`src/rtl/mips_ctrl_pkg.sv`:
```
// Shared encodings for the multi-cycle MIPS controller: opcodes, FSM states,
// datapath mux selects and the control word handed from decode to the top.
package mips_ctrl_pkg;

    localparam logic [5:0] OP_RTYPE = 6'b000000;
    localparam logic [5:0] OP_LW    = 6'b100011;
    localparam logic [5:0] OP_SW    = 6'b101011;
    localparam logic [5:0] OP_BEQ   = 6'b000100;
    localparam logic [5:0] OP_J     = 6'b000010;
    localparam logic [5:0] OP_ADDI  = 6'b001000;
    localparam logic [5:0] OP_ANDI  = 6'b001100;
    localparam logic [5:0] OP_ORI   = 6'b001101;

    typedef enum logic [3:0] {
        S_IDLE     = 4'd0,
        S_FETCH    = 4'd1,
        S_DECODE   = 4'd2,
        S_MEMADR   = 4'd3,
        S_MEMREAD  = 4'd4,
        S_MEMWB    = 4'd5,
        S_MEMWRITE = 4'd6,
        S_EXEC     = 4'd7,
        S_ALUWB    = 4'd8,
        S_IMMEXEC  = 4'd9,
        S_IMMWB    = 4'd10,
        S_BRANCH   = 4'd11,
        S_JUMP     = 4'd12,
        S_ILLEGAL  = 4'd13
    } state_e;

    localparam logic [1:0] ASB_B       = 2'b00;
    localparam logic [1:0] ASB_FOUR    = 2'b01;
    localparam logic [1:0] ASB_IMM     = 2'b10;
    localparam logic [1:0] ASB_IMM_SH2 = 2'b11;

    localparam logic [1:0] ALU_ADD       = 2'b00;
    localparam logic [1:0] ALU_SUB       = 2'b01;
    localparam logic [1:0] ALU_FUNCT     = 2'b10;
    localparam logic [1:0] ALU_IMM_LOGIC = 2'b11;

    localparam logic [1:0] PC_ALU    = 2'b00;
    localparam logic [1:0] PC_ALUOUT = 2'b01;
    localparam logic [1:0] PC_JUMP   = 2'b10;

    typedef struct packed {
        logic       pc_write;
        logic       branch;
        logic       iord;
        logic       mem_read;
        logic       mem_write;
        logic       ir_write;
        logic       reg_dst;
        logic       mem_to_reg;
        logic       reg_write;
        logic       ext_zero;
        logic       alu_src_a;
        logic [1:0] alu_src_b;
        logic [1:0] alu_op;
        logic [1:0] pc_src;
        logic       illegal;
    } ctrl_t;

    // andi/ori zero-extend and use the opcode-selected logical ALU op
    function automatic logic is_imm_logic(input logic [5:0] op);
        return (op == OP_ANDI) || (op == OP_ORI);
    endfunction

endpackage

```
`src/rtl/ctrl_decode.sv`:
```
// Combinational control word from FSM state, latched opcode and mem_ready.
// mem_ready only matters in FETCH, where it qualifies the IR and PC loads.
module ctrl_decode
    import mips_ctrl_pkg::*;
(
    input  state_e     state_i,
    input  logic [5:0] opcode_i,
    input  logic       mem_ready_i,
    output ctrl_t      ctrl_o
);

    logic imm_logic;
    assign imm_logic = is_imm_logic(opcode_i);

    always_comb begin
        ctrl_o = '0;
        case (state_i)
            S_FETCH: begin
                ctrl_o.mem_read  = 1'b1;
                ctrl_o.alu_src_b = ASB_FOUR;
                ctrl_o.alu_op    = ALU_ADD;
                ctrl_o.pc_src    = PC_ALU;
                ctrl_o.ir_write  = mem_ready_i;
                ctrl_o.pc_write  = mem_ready_i;
            end
            S_DECODE: begin
                ctrl_o.alu_src_b = ASB_IMM_SH2;
                ctrl_o.alu_op    = ALU_ADD;
            end
            S_MEMADR: begin
                ctrl_o.alu_src_a = 1'b1;
                ctrl_o.alu_src_b = ASB_IMM;
            end
            S_MEMREAD: begin
                ctrl_o.iord     = 1'b1;
                ctrl_o.mem_read = 1'b1;
            end
            S_MEMWB: begin
                ctrl_o.reg_write  = 1'b1;
                ctrl_o.mem_to_reg = 1'b1;
            end
            S_MEMWRITE: begin
                ctrl_o.iord      = 1'b1;
                ctrl_o.mem_write = 1'b1;
            end
            S_EXEC: begin
                ctrl_o.alu_src_a = 1'b1;
                ctrl_o.alu_src_b = ASB_B;
                ctrl_o.alu_op    = ALU_FUNCT;
            end
            S_ALUWB: begin
                ctrl_o.reg_write = 1'b1;
                ctrl_o.reg_dst   = 1'b1;
            end
            S_IMMEXEC: begin
                ctrl_o.alu_src_a = 1'b1;
                ctrl_o.alu_src_b = ASB_IMM;
                ctrl_o.ext_zero  = imm_logic;
                ctrl_o.alu_op    = imm_logic ? ALU_IMM_LOGIC : ALU_ADD;
            end
            // extender/ALU selects stay put so ALUOut is not disturbed
            S_IMMWB: begin
                ctrl_o.reg_write = 1'b1;
                ctrl_o.ext_zero  = imm_logic;
                ctrl_o.alu_op    = imm_logic ? ALU_IMM_LOGIC : ALU_ADD;
            end
            S_BRANCH: begin
                ctrl_o.alu_src_a = 1'b1;
                ctrl_o.alu_src_b = ASB_B;
                ctrl_o.alu_op    = ALU_SUB;
                ctrl_o.branch    = 1'b1;
                ctrl_o.pc_src    = PC_ALUOUT;
            end
            S_JUMP: begin
                ctrl_o.pc_write = 1'b1;
                ctrl_o.pc_src   = PC_JUMP;
            end
            S_ILLEGAL: ctrl_o.illegal = 1'b1;
            default: ;
        endcase
    end

endmodule

```
`src/rtl/multicycle_controller.sv`:
```
// Multi-cycle MIPS control FSM: state register, opcode latch and next-state
// logic; the control word itself comes from ctrl_decode.
module multicycle_controller
    import mips_ctrl_pkg::*;
(
    input  logic       clk,
    input  logic       reset_n,
    input  logic [5:0] opcode,
    input  logic       mem_ready,
    output logic       pc_write,
    output logic       branch,
    output logic       iord,
    output logic       mem_read,
    output logic       mem_write,
    output logic       ir_write,
    output logic       reg_dst,
    output logic       mem_to_reg,
    output logic       reg_write,
    output logic       ext_zero,
    output logic       alu_src_a,
    output logic [1:0] alu_src_b,
    output logic [1:0] alu_op,
    output logic [1:0] pc_src,
    output logic       illegal
);

    state_e     state_q, state_d;
    logic [5:0] opcode_q, opcode_d;
    ctrl_t      ctrl;

    always_ff @(posedge clk or negedge reset_n) begin
        if (!reset_n) begin
            state_q  <= S_IDLE;
            opcode_q <= '0;
        end else begin
            state_q  <= state_d;
            opcode_q <= opcode_d;
        end
    end

    // the live opcode is only trusted during DECODE
    assign opcode_d = (state_q == S_DECODE) ? opcode : opcode_q;

    always_comb begin
        state_d = state_q;
        case (state_q)
            S_IDLE:     state_d = S_FETCH;
            S_FETCH:    if (mem_ready) state_d = S_DECODE;
            S_DECODE: begin
                case (opcode)
                    OP_LW, OP_SW:             state_d = S_MEMADR;
                    OP_RTYPE:                 state_d = S_EXEC;
                    OP_ADDI, OP_ANDI, OP_ORI: state_d = S_IMMEXEC;
                    OP_BEQ:                   state_d = S_BRANCH;
                    OP_J:                     state_d = S_JUMP;
                    default:                  state_d = S_ILLEGAL;
                endcase
            end
            S_MEMADR:   state_d = (opcode_q == OP_LW) ? S_MEMREAD : S_MEMWRITE;
            S_MEMREAD:  if (mem_ready) state_d = S_MEMWB;
            S_MEMWB:    state_d = S_FETCH;
            S_MEMWRITE: if (mem_ready) state_d = S_FETCH;
            S_EXEC:     state_d = S_ALUWB;
            S_ALUWB:    state_d = S_FETCH;
            S_IMMEXEC:  state_d = S_IMMWB;
            S_IMMWB, S_BRANCH, S_JUMP, S_ILLEGAL: state_d = S_FETCH;
            default:    state_d = S_IDLE;
        endcase
    end

    ctrl_decode u_decode (
        .state_i     (state_q),
        .opcode_i    (opcode_q),
        .mem_ready_i (mem_ready),
        .ctrl_o      (ctrl)
    );

    assign pc_write   = ctrl.pc_write;
    assign branch     = ctrl.branch;
    assign iord       = ctrl.iord;
    assign mem_read   = ctrl.mem_read;
    assign mem_write  = ctrl.mem_write;
    assign ir_write   = ctrl.ir_write;
    assign reg_dst    = ctrl.reg_dst;
    assign mem_to_reg = ctrl.mem_to_reg;
    assign reg_write  = ctrl.reg_write;
    assign ext_zero   = ctrl.ext_zero;
    assign alu_src_a  = ctrl.alu_src_a;
    assign alu_src_b  = ctrl.alu_src_b;
    assign alu_op     = ctrl.alu_op;
    assign pc_src     = ctrl.pc_src;
    assign illegal    = ctrl.illegal;

endmodule

```
`config.mk`:
```
export PLATFORM = ihp-sg13g2
export DESIGN_NAME = multicycle_controller
export DESIGN_NICKNAME = d
export VERILOG_FILES = /design/src/rtl/mips_ctrl_pkg.sv /design/src/rtl/ctrl_decode.sv /design/src/rtl/multicycle_controller.sv
export SDC_FILE = /design/constraint.sdc
export NUM_CORES = 1
export LEC_CHECK = 0
export ABC_AREA = 1
export BUFFER_PORTS_ARGS = -buffer_cell sg13g2_buf_1
export CAP_MARGIN = 0
export CORE_MARGIN = 24
export CORE_UTILIZATION = 25
export CTS_BUF_LIST = sg13g2_buf_4 sg13g2_buf_8 sg13g2_buf_16
export DETAILED_ROUTE_END_ITERATION = 8
export PLACE_DENSITY = 0.5
export RECOVER_POWER = 100
export SETUP_SLACK_MARGIN = 0.4
export SLEW_MARGIN = 20
export SYNTH_ARGS = -nofsm -noshare
export SYNTH_HDL_FRONTEND = slang
export SYNTH_SLANG_ARGS = --single-unit
```
`constraint.sdc`:
```
create_clock -name clk -period 1.1 [get_ports clk]
set_input_delay 0.11 -clock clk [delete_from_list [all_inputs] [get_ports clk]]
set_output_delay 0.11 -clock clk [all_outputs]
set_load 0.03 [all_outputs]
```
`ihp-sg13g2_excerpts/config.mk`:
```
# Some lines of ihp-sg13g2/config.mk
# A value set with ?= is a default, which the design's own settings replace.
export DONT_USE_CELLS += \
sg13g2_lgcp_1 \
sg13g2_sighold \
sg13g2_slgcp_1 \
sg13g2_dfrbp_2
export IO_PLACER_V ?= Metal2
export IO_PLACER_H ?= Metal3
export MIN_ROUTING_LAYER    ?= Metal2
export MAX_ROUTING_LAYER    ?= Metal5
```
`ihp-sg13g2_excerpts/tech.lef`:
```
# Some lines of ihp-sg13g2/lef/sg13g2_tech.lef
LAYER Metal1
  TYPE ROUTING ;
  DIRECTION HORIZONTAL ;
  PITCH 0.42 ;
  WIDTH 0.16 ;
END Metal1
LAYER Metal2
  TYPE ROUTING ;
  DIRECTION VERTICAL ;
  PITCH 0.48 ;
  WIDTH 0.20 ;
END Metal2
LAYER Metal3
  TYPE ROUTING ;
  DIRECTION HORIZONTAL ;
  PITCH 0.42 ;
  WIDTH 0.20 ;
END Metal3
LAYER Metal4
  TYPE ROUTING ;
  DIRECTION VERTICAL ;
  PITCH 0.48 ;
  WIDTH 0.20 ;
END Metal4
LAYER Metal5
  TYPE ROUTING ;
  DIRECTION HORIZONTAL ;
  PITCH 0.42 ;
  WIDTH 0.20 ;
END Metal5
# Some lines of ihp-sg13g2/lef/sg13g2_stdcell.lef
SITE CoreSite
  CLASS CORE ;
  SIZE 0.48 BY 3.78 ;
END CoreSite
```
`ihp-sg13g2_excerpts/setRC.tcl`:
```
# Some lines of ihp-sg13g2/setRC.tcl
# kohm/um and pF/um, for estimates until the routed wires are extracted.
set_layer_rc -layer Metal2 -resistance 2.53519E-03 -capacitance 1.69121E-04
set_layer_rc -layer Metal3 -resistance 1.54329E-03 -capacitance 1.82832E-04
set_layer_rc -layer Metal4 -resistance 6.31424E-04 -capacitance 1.66454E-04
set_layer_rc -layer Metal5 -resistance 6.84051E-04 -capacitance 8.57431E-05
set_wire_rc -signal -resistance 2.07259E-03 -capacitance 1.73072E-04
set_wire_rc -clock -resistance 2.48603E-03 -capacitance 1.44812E-04
```
`ihp-sg13g2_excerpts/cells.lib`:
```
/* Excerpt of the cell library that the flow read, with its values unchanged. It holds, for a
   selection of cell families, the type with the most instances after synthesis of run 1. Some cells
   of the worst setup path after layout of run 1 are included. Delay tables are given for some arcs
   of that path, cut to the rows and columns near its slews and loads. Other cells, attributes and
   tables are omitted. */
/* ihp-sg13g2/lib/sg13g2_stdcell_typ_1p20V_25C.lib */
library (sg13g2_stdcell_typ_1p20V_25C) {
  delay_model : table_lookup;
  capacitive_load_unit (1,pf);
  leakage_power_unit : "1pW";
  time_unit : "1ns";
  voltage_unit : "1V";
  nom_temperature : 25;
  nom_voltage : 1.2;
  operating_conditions (sg13g2_stdcell_typ_1p20V_25C) {
    process : 1;
    temperature : 25;
    voltage : 1.2;
  }
  lu_table_template (TIMING_DELAY_7x7ds1) {
    variable_1 : input_net_transition;
    variable_2 : total_output_net_capacitance;
  }
  cell (sg13g2_buf_8) {
    area : 23.5872;
    pin (X) {
      direction : "output";
      function : "A";
      timing () {
        related_pin : "A";
        timing_sense : positive_unate;
        timing_type : combinational;
        cell_rise (TIMING_DELAY_7x7ds1) {
          index_1 ("0.0186, 0.0966, 0.174");
          index_2 ("0.001, 0.1872, 0.312");
          values ( \
            "0.0558704, 0.128711, 0.172578", \
            "0.0936785, 0.167695, 0.211413", \
            "0.118276, 0.194256, 0.23788" \
          );
        }
      }
    }
    pin (A) {
      direction : "input";
      capacitance : 0.00856578;
      rise_capacitance : 0.00870885;
      fall_capacitance : 0.00842272;
    }
  }
  cell (sg13g2_dfrbpq_1) {
    area : 48.9888;
    cell_leakage_power : 510.516;
    pin (Q) {
      direction : "output";
      function : "IQ";
    }
    pin (CLK) {
      direction : "input";
      capacitance : 0.00276968;
      rise_capacitance : 0.00296935;
      fall_capacitance : 0.00253673;
    }
    pin (D) {
      direction : "input";
      capacitance : 0.00141962;
      rise_capacitance : 0.00140953;
      fall_capacitance : 0.00142972;
    }
    pin (RESET_B) {
      direction : "input";
      capacitance : 0.00508666;
      rise_capacitance : 0.00509659;
      fall_capacitance : 0.00507838;
    }
    ff (IQ,IQN) {
      clear : "RESET_B'";
      clocked_on : "CLK";
      next_state : "D";
    }
  }
  cell (sg13g2_dfrbpq_2) {
    area : 50.8032;
    pin (Q) {
      direction : "output";
      function : "IQ";
      timing () {
        related_pin : "CLK";
        timing_sense : non_unate;
        timing_type : rising_edge;
        cell_rise (TIMING_DELAY_7x7ds1) {
          index_1 ("0.0186, 0.0966");
          index_2 ("0.001, 0.0468");
          values ( \
            "0.167479, 0.239245", \
            "0.205028, 0.276785" \
          );
        }
      }
    }
    pin (CLK) {
      direction : "input";
      capacitance : 0.00277906;
      rise_capacitance : 0.00297907;
      fall_capacitance : 0.00254571;
    }
    pin (D) {
      direction : "input";
      capacitance : 0.00142328;
      rise_capacitance : 0.00141333;
      fall_capacitance : 0.00143324;
    }
    pin (RESET_B) {
      direction : "input";
      capacitance : 0.00513072;
      rise_capacitance : 0.00514108;
      fall_capacitance : 0.00512209;
    }
    ff (IQ,IQN) {
      clear : "RESET_B'";
      clocked_on : "CLK";
      next_state : "D";
    }
  }
  cell (sg13g2_inv_1) {
    area : 5.4432;
    cell_leakage_power : 63.0032;
    pin (Y) {
      direction : "output";
      function : "!(A)";
    }
    pin (A) {
      direction : "input";
      capacitance : 0.00286745;
      rise_capacitance : 0.0029192;
      fall_capacitance : 0.00281571;
    }
  }
  cell (sg13g2_inv_4) {
    area : 10.8864;
    pin (Y) {
      direction : "output";
      function : "!(A)";
      timing () {
        related_pin : "A";
        timing_sense : negative_unate;
        timing_type : combinational;
        cell_fall (TIMING_DELAY_7x7ds1) {
          index_1 ("0.0186, 0.0966");
          index_2 ("0.001, 0.0936, 0.156");
          values ( \
            "0.0162646, 0.0721143, 0.106943", \
            "0.0319803, 0.117677, 0.155566" \
          );
        }
      }
    }
    pin (A) {
      direction : "input";
      capacitance : 0.0112211;
      rise_capacitance : 0.0114223;
      fall_capacitance : 0.0110198;
    }
  }
  cell (sg13g2_nand2_1) {
    area : 7.2576;
    cell_leakage_power : 81.2456;
    pin (Y) {
      direction : "output";
      function : "!(A*B)";
    }
    pin (A) {
      direction : "input";
      capacitance : 0.00288593;
      rise_capacitance : 0.00292764;
      fall_capacitance : 0.00284422;
    }
    pin (B) {
      direction : "input";
      capacitance : 0.00297812;
      rise_capacitance : 0.00309603;
      fall_capacitance : 0.0028602;
    }
  }
  cell (sg13g2_nand2_2) {
    area : 10.8864;
    pin (Y) {
      direction : "output";
      function : "!(A*B)";
      timing () {
        related_pin : "B";
        timing_sense : negative_unate;
        timing_type : combinational;
        cell_fall (TIMING_DELAY_7x7ds1) {
          index_1 ("0.0966, 0.174, 0.3294");
          index_2 ("0.001, 0.0468");
          values ( \
            "0.0573555, 0.170153", \
            "0.0707263, 0.201703", \
            "0.0874377, 0.253501" \
          );
        }
      }
    }
    pin (A) {
      direction : "input";
      capacitance : 0.00559162;
      rise_capacitance : 0.00568422;
      fall_capacitance : 0.00549903;
    }
    pin (B) {
      direction : "input";
      capacitance : 0.00571313;
      rise_capacitance : 0.00595231;
      fall_capacitance : 0.00547395;
    }
  }
  cell (sg13g2_nor2_1) {
    area : 7.2576;
    cell_leakage_power : 82.9235;
    pin (Y) {
      direction : "output";
      function : "!(A+B)";
    }
    pin (A) {
      direction : "input";
      capacitance : 0.00304068;
      rise_capacitance : 0.00301218;
      fall_capacitance : 0.00306918;
    }
    pin (B) {
      direction : "input";
      capacitance : 0.00291906;
      rise_capacitance : 0.00299277;
      fall_capacitance : 0.00284534;
    }
  }
  cell (sg13g2_nor2_2) {
    area : 10.8864;
    pin (Y) {
      direction : "output";
      function : "!(A+B)";
      timing () {
        related_pin : "B";
        timing_sense : negative_unate;
        timing_type : combinational;
        cell_rise (TIMING_DELAY_7x7ds1) {
          index_1 ("0.0186, 0.0966");
          index_2 ("0.001, 0.0234, 0.039");
          values ( \
            "0.0310609, 0.0993172, 0.144975", \
            "0.0515849, 0.133242, 0.179925" \
          );
        }
      }
    }
    pin (A) {
      direction : "input";
      capacitance : 0.00580332;
      rise_capacitance : 0.0057576;
      fall_capacitance : 0.00584904;
    }
    pin (B) {
      direction : "input";
      capacitance : 0.00560432;
      rise_capacitance : 0.00575112;
      fall_capacitance : 0.00545751;
    }
  }
  cell (sg13g2_o21ai_1) {
    area : 9.072;
    cell_leakage_power : 126.64;
    pin (Y) {
      direction : "output";
      function : "!((A1+A2)*B1)";
    }
    pin (A1) {
      direction : "input";
      capacitance : 0.00337155;
      rise_capacitance : 0.00346418;
      fall_capacitance : 0.00327892;
    }
    pin (A2) {
      direction : "input";
      capacitance : 0.0033406;
      rise_capacitance : 0.00352754;
      fall_capacitance : 0.00315366;
    }
    pin (B1) {
      direction : "input";
      capacitance : 0.00320963;
      rise_capacitance : 0.00329962;
      fall_capacitance : 0.00311964;
    }
  }
  cell (sg13g2_or2_2) {
    area : 10.8864;
    pin (X) {
      direction : "output";
      function : "(A+B)";
      timing () {
        related_pin : "B";
        timing_sense : positive_unate;
        timing_type : combinational;
        cell_rise (TIMING_DELAY_7x7ds1) {
          index_1 ("0.0186, 0.0966");
          index_2 ("0.001, 0.0468");
          values ( \
            "0.0626715, 0.1338", \
            "0.102294, 0.174421" \
          );
        }
      }
    }
    pin (A) {
      direction : "input";
      capacitance : 0.00245609;
      rise_capacitance : 0.00244437;
      fall_capacitance : 0.00246782;
    }
    pin (B) {
      direction : "input";
      capacitance : 0.00228363;
      rise_capacitance : 0.00233603;
      fall_capacitance : 0.00223122;
    }
  }
}
```
[Use of the excerpt's cells after synthesis of run 1]
Cells by type
  nand2_1: count 33, area 239.5 um2
  nor2_1: count 25, area 181.4 um2
  inv_1: count 17, area 92.5 um2
  o21ai_1: count 11, area 99.8 um2
  dfrbpq_1: count 10, area 489.9 um2
  nor2_2: count 4, area 43.5 um2
  nand2_2: count 3, area 32.7 um2
  buf_8: count 1, area 23.6 um2
  other types (13): count 29, area 275.8 um2
  total: count 133, area 1478.7 um2

[Cell delays on the worst setup path of the routed design of run 1]
Loads are pin plus wire capacitance. Wire resistance can move a delay away from a plain table lookup.
Launch
  path kind: reg2out
  launch clock arrival: 0.1642 ns
Arc by arc
  dfrbpq_2: arc CLK -> Q, edge in and out rise -> rise, input wire delay 0.0000 ns, input slew 0.0372 ns, load 0.0316 pF, cell delay 0.2241 ns
  inv_4: arc A -> Y, edge in and out rise -> fall, input wire delay 0.0005 ns, input slew 0.0750 ns, load 0.0216 pF, cell delay 0.0448 ns
  nor2_2: arc B -> Y, edge in and out fall -> rise, input wire delay 0.0003 ns, input slew 0.0310 ns, load 0.0206 pF, cell delay 0.0956 ns
  nand2_2: arc B -> Y, edge in and out rise -> fall, input wire delay 0.0004 ns, input slew 0.1015 ns, load 0.0154 pF, cell delay 0.0940 ns
  nor2_2: arc B -> Y, edge in and out fall -> rise, input wire delay 0.0001 ns, input slew 0.0651 ns, load 0.0147 pF, cell delay 0.0899 ns
  or2_2: arc B -> X, edge in and out rise -> rise, input wire delay 0.0002 ns, input slew 0.0818 ns, load 0.0096 pF, cell delay 0.1083 ns
  buf_8: arc A -> X, edge in and out rise -> rise, input wire delay 0.0001 ns, input slew 0.0348 ns, load 0.0329 pF, cell delay 0.0760 ns
End of the path
  data arrival time: 0.8989 ns
  data required time: 0.9900 ns
  setup slack: 0.0911 ns

==> results of run 1 <==
## sequential cells by signal, indices dropped and copies added, names as in the netlist
name	cells
state_q	4
opcode_q	6
## cells by family after synthesis
kind of cell	synth area share
DFF	0.331
buffers and inverters	0.123
and+or+nand+nor	0.464
AOI/OAI and AO/OA	0.0822
## report_power, final
part | internal [mW] | switching, mW
Clock | 0.103 | 0.0759
Sequential | 0.746 | 0.0967
Combinational | 0.758 | 0.846
Total | 1.61 | 1.02
## stage by stage
stage / hold slack [ps] / total power [mW] / util / worst slack, ps / cell area, um^2
final: 139 / 2.63 / 0.413 / 91.1 / 2280
after global routing: 145 / 2.81 / 0.413 / 14.4 / 2280
after CTS: 138 / 2.57 / 0.408 / 104 / 2250
after detailed placement: 286 / 1.87 / 0.305 / 141 / 1680
after global placement: 284 / 1.86 / 0.305 / 137 / 1680
after floorplan: 207 / 1.65 / - / 291 / 1530
## per-layer routing
metal / global-route usage / wire length, um / vias up
Metal1: - / - / 535
Metal2: 0.0925 / 2170 / 429
Metal3: 0.0468 / 1590 / 26
Metal4: 0.00325 / 145 / 0
Metal5: 0 / 0 / -
## cells in the mapped netlist, drive strengths merged
cell type	count	area, um^2
nand2	36	272
nor2	29	225
inv	21	122
o21ai	11	99.8
dfrbpq	10	490
nand3	7	63.5
nor2b	6	58.1
buf	4	59.9
nand2b	3	27.2
a21o	1	12.7
a21oi	1	9.07
and2	1	9.07
and3	1	12.7
nor3	1	9.07
or2	1	9.07
## critical path, stage by stage, from the launching register on
cell and delay (ps):
dfrbpq_2 220, inv_4 40, nor2_2 100, nand2_2 90, nor2_2 90, or2_2 110, buf_8 80
## final timing paths
check / to / slack (ps) / cells after the start
hold / removal: opcode_q[0] / 140 / 1
setup reg to reg: state_q[2] / 100 / 9
max in group asynchronous: state_q[2] / 670 / 2
setup / recovery: pc_write / 90 / 6
hold reg to reg: opcode_q[0] / 290 / 2
min in group clk: opcode_q[3] / 150 / 3
## timing repair
| action | 4_1_cts | 5_1_grt |
|---|---|---|
| setup buffers | 25 | 6 |
| hold buffers | 0 | 0 |
| gates resized for setup | 70 | 14 |
| pin swaps | 13 | 9 |
| setup endpoints to repair | 28 | 28 |
## final cells by class
| type | count | area share |
|---|---|---|
| multi-input combinational | 98 | 0.393 |
| timing repair buffer | 62 | 0.307 |
| sequential | 10 | 0.217 |
| clock inverter | 1 | 0.00239 |
| clock buffer | 3 | 0.0191 |
| inverter | 21 | 0.0613 |
==> flow_metrics.tcl, run 1 <==
set metrics [dict create \
    area_growth_pct 54.1 \
    hp-class "input port to asynchronous set/reset pin" \
    seq_area_frac_synth 0.331 \
    critPathLaunchType "register" \
    tightest_slew_ps 217 \
    ys_seq_elements 10 \
    seq_area_um2 495 \
    drive_above_1_share 0.359 \
    antennaDiodeCount 0 \
    period_minus_slack_ps 1010 \
    slew-limit-headroom 0.913 \
    hold_viol_final 0 \
    drv_cap 0 \
    fin_crit_sh 0.917 \
    nets 205 \
    clk_latency_ps 170 \
    ctsHtreeMaxLevel 1 \
    fp.dieW_um 125 \
    initial_core_util 0.268 \
    crit_start "state_q[0]" \
    final_antenna_net_count 0 \
    cts_max_path_buffers 2 \
    tapCellCount 0 \
    multi_input_area_um2 894 \
    cts_buffers 3 \
    fin_cells 195 \
    vias_per_cell 5.08 \
    wire_per_inst_um 20.0 \
    place.gp.congestion 0.538 \
    die_area_um2 15600 \
    cp_max_fo 4 \
    drt_wl_total_um 3900 \
    post_synth.cell_area_avg_um2 11.1 \
    grt_pass1_vias 992 \
    rsz0062_at_grt "yes" \
    outcome "finished, final reports clean" \
    gr-total-overflow 0 \
    max-vdd-ir-drop_mv 4.03 \
    layout_commonest_cell "buf_1" \
    path_clk_slew_ps 40 \
    clock.fmax_ghz 0.991 \
    fp-row-count 19 \
    root_buffer "buf_4" \
    synth_warnings 1 \
    reg2reg_from "state_q[2]" \
    ios 27 \
    portBuffers 26 \
    track_usage 0.0342 \
    cp_data_arrival_time_ps 900 \
    p_per_area_nw_per_um2 1150 \
    skew_ps 2.70 \
    drv_fanout 0 \
    final_cell_mix "buf_1, nand2_1, nor2_1, nand2_2" \
    antenna_found_initial 0 \
    vias 990 \
    synth_area_um2 1480 \
    dp_hpwl_um 2830 \
    die_y_um 125 \
    cts_tree "built" \
    setup-tns-final_ps 0 \
    path_class "register to output port" \
    total_leakage_power_nw 217 \
    dp_cells 160 \
    drt_iter0_drc 52 \
    cts.sinks 10 \
    drc 0 \
    synth_nets 142 \
    critPathRequiredTime_ps 990 \
    fill_cells 363 \
    endpoint_kind "output port" \
    drt_pre_antenna_iters 4 \
    coreArea_um2 5520 \
    grt_pass1_wl_um 6060 \
    synthCells 133 \
    synth.distinct_cells 21 \
    final_max_slew_viol_count 0 \
    setup_viol 0 \
    grt_max_degree 9 \
]
Power figures use the tool's default switching activity.
==> run 2: changes to the inputs <==
--- a/config.mk
+++ b/config.mk
@@ -14,7 +14,7 @@
 export DETAILED_ROUTE_END_ITERATION = 8
 export PLACE_DENSITY = 0.5
 export RECOVER_POWER = 100
-export SETUP_SLACK_MARGIN = 0.4
+export SETUP_SLACK_MARGIN = 0.2
 export SLEW_MARGIN = 20
 export SYNTH_ARGS = -nofsm -noshare
 export SYNTH_HDL_FRONTEND = slang
==> flow_metrics.tcl, run 2 (synthesized netlist as in run 1, its figures left out) <==
set metrics [dict create \
    outcome "finished, final reports clean" \
    place.gp.congestion 0.521 \
    die_area_um2 15600 \
    holdPathEnd "opcode_q[0]" \
    gr-total-overflow 0 \
    vias 897 \
    fp.dieW_um 125 \
    final_max_slew_viol_count 0 \
    grt_pass1_vias 925 \
    dp_hpwl_um 2810 \
    metal4_usage 0 \
    wire_per_inst_um 19.7 \
    tightest_slew_ps 186 \
    path_clk_slew_ps 40 \
    min-delay-start "opcode[0]" \
    setup_viol 0 \
    largest_register "opcode_q" \
    coreArea_um2 5520 \
    setup-tns-final_ps 0 \
    total_leakage_power_nw 225 \
    largest_reg_flops 6 \
    vias_per_cell 4.98 \
    drt_iter0_drc 30 \
    root_buffer "buf_4" \
    fp-row-count 19 \
    tapCellCount 0 \
    cts.sinks 10 \
    initial_core_util 0.268 \
    cp_max_fo 4 \
    slew-limit-headroom 0.926 \
    drc 0 \
    grt_max_degree 9 \
    hold_viol_final 0 \
    skew_ps 1.68 \
    postCtsHoldBufs 0 \
    path_class "register to output port" \
    nets 191 \
    grt.busiest_layer "Metal2" \
    cp_data_arrival_time_ps 900 \
    cts_tree "built" \
    drv_fanout 0 \
    worstHoldPathCells 3 \
    worstRegToRegCells 6 \
    endpoint_kind "output port" \
    die_y_um 125 \
    drive_above_1_share 0.311 \
    antennaDiodeCount 0 \
    period_minus_slack_ps 1010 \
    final_cell_mix "nand2_1, buf_1, nor2_1, inv_1, nor2_2" \
    cts_buffers 3 \
    drt_pre_antenna_iters 4 \
    clock.fmax_ghz 0.985 \
    reg2reg_slack_ps 110 \
    globalRoutemetal2Util 0.0789 \
    rsz0062_at_grt "yes" \
    critPathRequiredTime_ps 990 \
    reg_top3 "opcode_q x6, state_q x4" \
    ctsHtreeMaxLevel 1 \
    drv_cap 0 \
    fin_crit_sh 0.923 \
    fill_cells 376 \
    grt_use_metal3 0.0484 \
    clk_latency_ps 160 \
    drt_wl_total_um 3550 \
    hp-class "input port to register" \
    final_antenna_net_count 0 \
    reg2reg_from "state_q[2]" \
    antenna_found_initial 0 \
    grt_pass1_wl_um 5540 \
    ios 27 \
    critPathLaunchType "register" \
    r2r-end "opcode_q[1]" \
    portBuffers 26 \
    setup_ws_ps 85.1 \
    cts_max_path_buffers 2 \
    p_per_area_nw_per_um2 1190 \
    max-vdd-ir-drop_mv 11.2 \
    area_growth_pct 41.7 \
    track_usage 0.0309 \
    place_ws_ps 85.6 \
]
[run 2: changes by cell type in the layout (fill, tap and decap cells not counted), sizes merged]
cell	before	now
inv	22	21
buf	65	51
[run 2: report_power, final]
group / total (mW) / internal, mW / switching [mW]
clock: 0.167 / 0.0997 / 0.0671
combinational: 1.47 / 0.695 / 0.771
sequential: 0.854 / 0.750 / 0.104
[run 2: timing repair]
item	4_1_cts	5_1_grt
gates resized for setup	49	25
pin swaps	5	7
setup buffers	10	6
setup endpoints to repair	27	27
[run 2: final cells by class]
cell class | instances | area (um^2) | share of cell area
Clock buffer | 3 | 43.5 | 0.0208
Sequential cell | 10 | 497 | 0.237
Timing Repair Buffer | 48 | 553 | 0.264
Inverter | 21 | 131 | 0.0623
Multi-Input combinational cell | 98 | 871 | 0.416
[run 2: worst max path at each step]
stage	start	to	slack (ps)	depth (start not counted)
final	state_q[2]	alu_op[0]	90	6
after global routing	state_q[2]	pc_write	20	6
after CTS	state_q[2]	alu_op[1]	90	7
after detailed placement	state_q[2]	opcode_q[1]	90	5
after global placement	state_q[2]	opcode_q[5]	80	5
after floorplan	state_q[2]	alu_op[0]	240	6
[run 2: worst max-delay path, stage by stage (launching register included)]
cell and delay [ps]:
dfrbpq_2 200, inv_4 30, nand2_2 50, buf_1 120
nor2_1 130, nand2b_1 120, buf_8 90
[run 2: stage by stage]
| step | hold WS, ps | total power [mW] | cells | area [um^2] | utilization |
|---|---|---|---|---|---|
| floorplan | 207 | 1.59 | 133 | 1490 | - |
| global placement | 288 | 1.83 | 161 | 1660 | 0.301 |
| detailed placement | 295 | 1.82 | 161 | 1660 | 0.301 |
| CTS | 154 | 2.27 | 174 | 1960 | 0.356 |
| global route | 165 | 2.66 | 180 | 2100 | 0.380 |
| finish | 154 | 2.49 | 180 | 2100 | 0.380 |
[run 2: routing by layer]
metal / share of wire / wire [um]
Metal2: 0.55 / 1940
Metal3: 0.45 / 1580
Metal4: 0.0071 / 25
Metal5: 0 / 0
==> run 3: changes to the inputs <==
--- a/config.mk
+++ b/config.mk
@@ -8,11 +8,13 @@
 export ABC_AREA = 1
 export BUFFER_PORTS_ARGS = -buffer_cell sg13g2_buf_1
 export CAP_MARGIN = 0
-export CORE_MARGIN = 24
-export CORE_UTILIZATION = 25
+export CORE_AREA = 24 24 87 90
 export CTS_BUF_LIST = sg13g2_buf_4 sg13g2_buf_8 sg13g2_buf_16
 export DETAILED_ROUTE_END_ITERATION = 8
-export PLACE_DENSITY = 0.5
+export DIE_AREA = 0 0 111 114
+export GPL_TIMING_DRIVEN = 0
+export HOLD_SLACK_MARGIN = 0.02
+export PLACE_DENSITY = 0.68
 export RECOVER_POWER = 100
 export SETUP_SLACK_MARGIN = 0.2
 export SLEW_MARGIN = 20
==> flow_metrics.tcl, run 3 (synthesized netlist as in run 1, its figures left out) <==
set metrics [dict create \
    coreArea_um2 3800 \
    period_minus_slack_ps 1070 \
    outcome "finished, final reports clean" \
    vias_per_cell 5.55 \
    seq_area_um2 495 \
    clk_latency_ps 170 \
    drt_iter0_drc 66 \
    drt_wl_total_um 4190 \
    path_clk_slew_ps 40 \
    fp.dieW_um 111 \
    reg2reg_slack_ps 70 \
    largest_reg_flops 6 \
    p_clk_frac 0.060 \
    cts_buffers 3 \
    drv_fanout 0 \
    tapCellCount 0 \
    swShare 0.375 \
    setup_ws_ps 29.5 \
    p_comb_frac 0.655 \
    cp_max_fo 5 \
    root_buffer "buf_4" \
    dp_cells 162 \
    seqPwrFrac 0.286 \
    cts.sinks 10 \
    largest_register "opcode_q" \
    drc 0 \
    layout_commonest_cell "buf_1" \
    drv_cap 0 \
    gr-total-overflow 0 \
    reg2reg_from "state_q[1]" \
    cp_slowest_cell "dfrbpq_1" \
    clock.fmax_ghz 0.934 \
    cp_top_family "simple AND/OR/NAND/NOR gates" \
    p_per_area_nw_per_um2 1210 \
    drt_pre_antenna_iters 4 \
    portBuffers 26 \
    nets 203 \
    path_buf_inv 3 \
    grt_pass1_vias 945 \
    place.gp.congestion 0.539 \
    crit_start "state_q[1]" \
    path_class "register to output port" \
    skew_ps 1.90 \
    setup_viol 0 \
    hp-class "input port to asynchronous set/reset pin" \
    dr_wl_metal4_um 355 \
    worstRegToRegCells 10 \
    wl_metal3_um 1650 \
    fin_cells 192 \
    die_y_um 114 \
    dp_hpwl_um 2670 \
    rsz0062_at_grt "yes" \
    cp_data_arrival_time_ps 960 \
    critPathLaunchType "register" \
    die_area_um2 12700 \
    endpoint_kind "output port" \
    area_growth_pct 64.5 \
    fill_cells 189 \
    p_int_mw 1.84 \
    fp-row-count 16 \
    ctsHtreeMaxLevel 1 \
    fin_crit_sh 0.973 \
    drive_above_1_share 0.417 \
    antenna_found_initial 0 \
    grt_max_degree 9 \
    metal2_length_um 2190 \
    vias 1065 \
    ios 27 \
    max-vdd-ir-drop_mv 7.13 \
    slew-limit-headroom 0.906 \
    r2r-end "state_q[0]" \
    wire_per_inst_um 21.8 \
    critPathRequiredTime_ps 990 \
    reg_top3 "opcode_q x6, state_q x4" \
    tightest_slew_ps 236 \
    track_usage 0.0419 \
    final_max_slew_viol_count 0 \
    initial_core_util 0.389 \
    total_leakage_power_nw 113 \
    whs_ps 147 \
    postCtsHoldBufs 0 \
    antennaDiodeCount 0 \
    cts_max_path_buffers 2 \
    multi_input_area_um2 891 \
    final_antenna_net_count 0 \
    final_cell_mix "buf_1, nand2_1, buf_8, nor2_1, nand2_2" \
    hold_viol_final 0 \
    max_stage_delay_ps 180 \
    place_ws_ps -19.0 \
    cts_tree "built" \
    p_sw_mw 1.10 \
    grt_pass1_wl_um 5910 \
    path_cells "buf_8, buf_16, nor2_2, nand2_2, nor2_2, or2_1, buf_8" \
]
==> run 3: worst max-delay path by stage <==
stage | to | slack (ps) | cells after the start
finish | pc_write | 30 | 7
global route | alu_op[0] | -30 | 8
CTS | alu_op[1] | 50 | 8
detailed placement | alu_op[1] | -20 | 8
global placement | alu_op[1] | 90 | 6
floorplan | alu_op[0] | 240 | 6
==> run 3: area by class of cell <==
cell class                      instances  area share
Clock buffer                            3      0.0179
Buffer                                  4      0.0291
Multi-Input combinational cell         98       0.366
Inverter                               21      0.0567
Timing Repair Buffer                   56       0.327
Sequential cell                        10       0.204
==> run 3: power by group through the flow <==
stage | clock (mW) | combinational, mW | sequential [mW]
final | 0.175 | 1.92 | 0.840
after global routing | 0.194 | 2.07 | 0.855
after CTS | 0.179 | 1.60 | 0.837
after floorplan | 0 | 0.789 | 0.806
after detailed placement | 0 | 1.03 | 0.827
after global placement | 0 | 1.00 | 0.823
==> run 3: what timing repair did <==
| item | in CTS | in global routing |
|---|---|---|
| setup buffers | 18 | 9 |
| endpoints found under the setup margin | 27 | 28 |
| resized for setup | 77 | 23 |
| pin swaps | 12 | 11 |
==> run 3: stage by stage <==
step | total power [mW] | instance area, um^2 | utilization | TNS (ps)
after floorplan | 1.59 | 1490 | - | 0
after global placement | 1.82 | 1680 | 0.441 | 0
after detailed placement | 1.86 | 1700 | 0.447 | -33.7
after CTS | 2.61 | 2260 | 0.593 | 0
after global routing | 3.12 | 2430 | 0.640 | -121
final | 2.94 | 2430 | 0.640 | 0
==> run 3: metal layers <==
layer | GRT usage | share of wire | vias to the layer above
Metal1 | - | - | 530
Metal2 | 0.119 | 0.52 | 479
Metal3 | 0.0574 | 0.39 | 56
Metal4 | 0 | 0.085 | 0
Metal5 | 0 | 0 | -
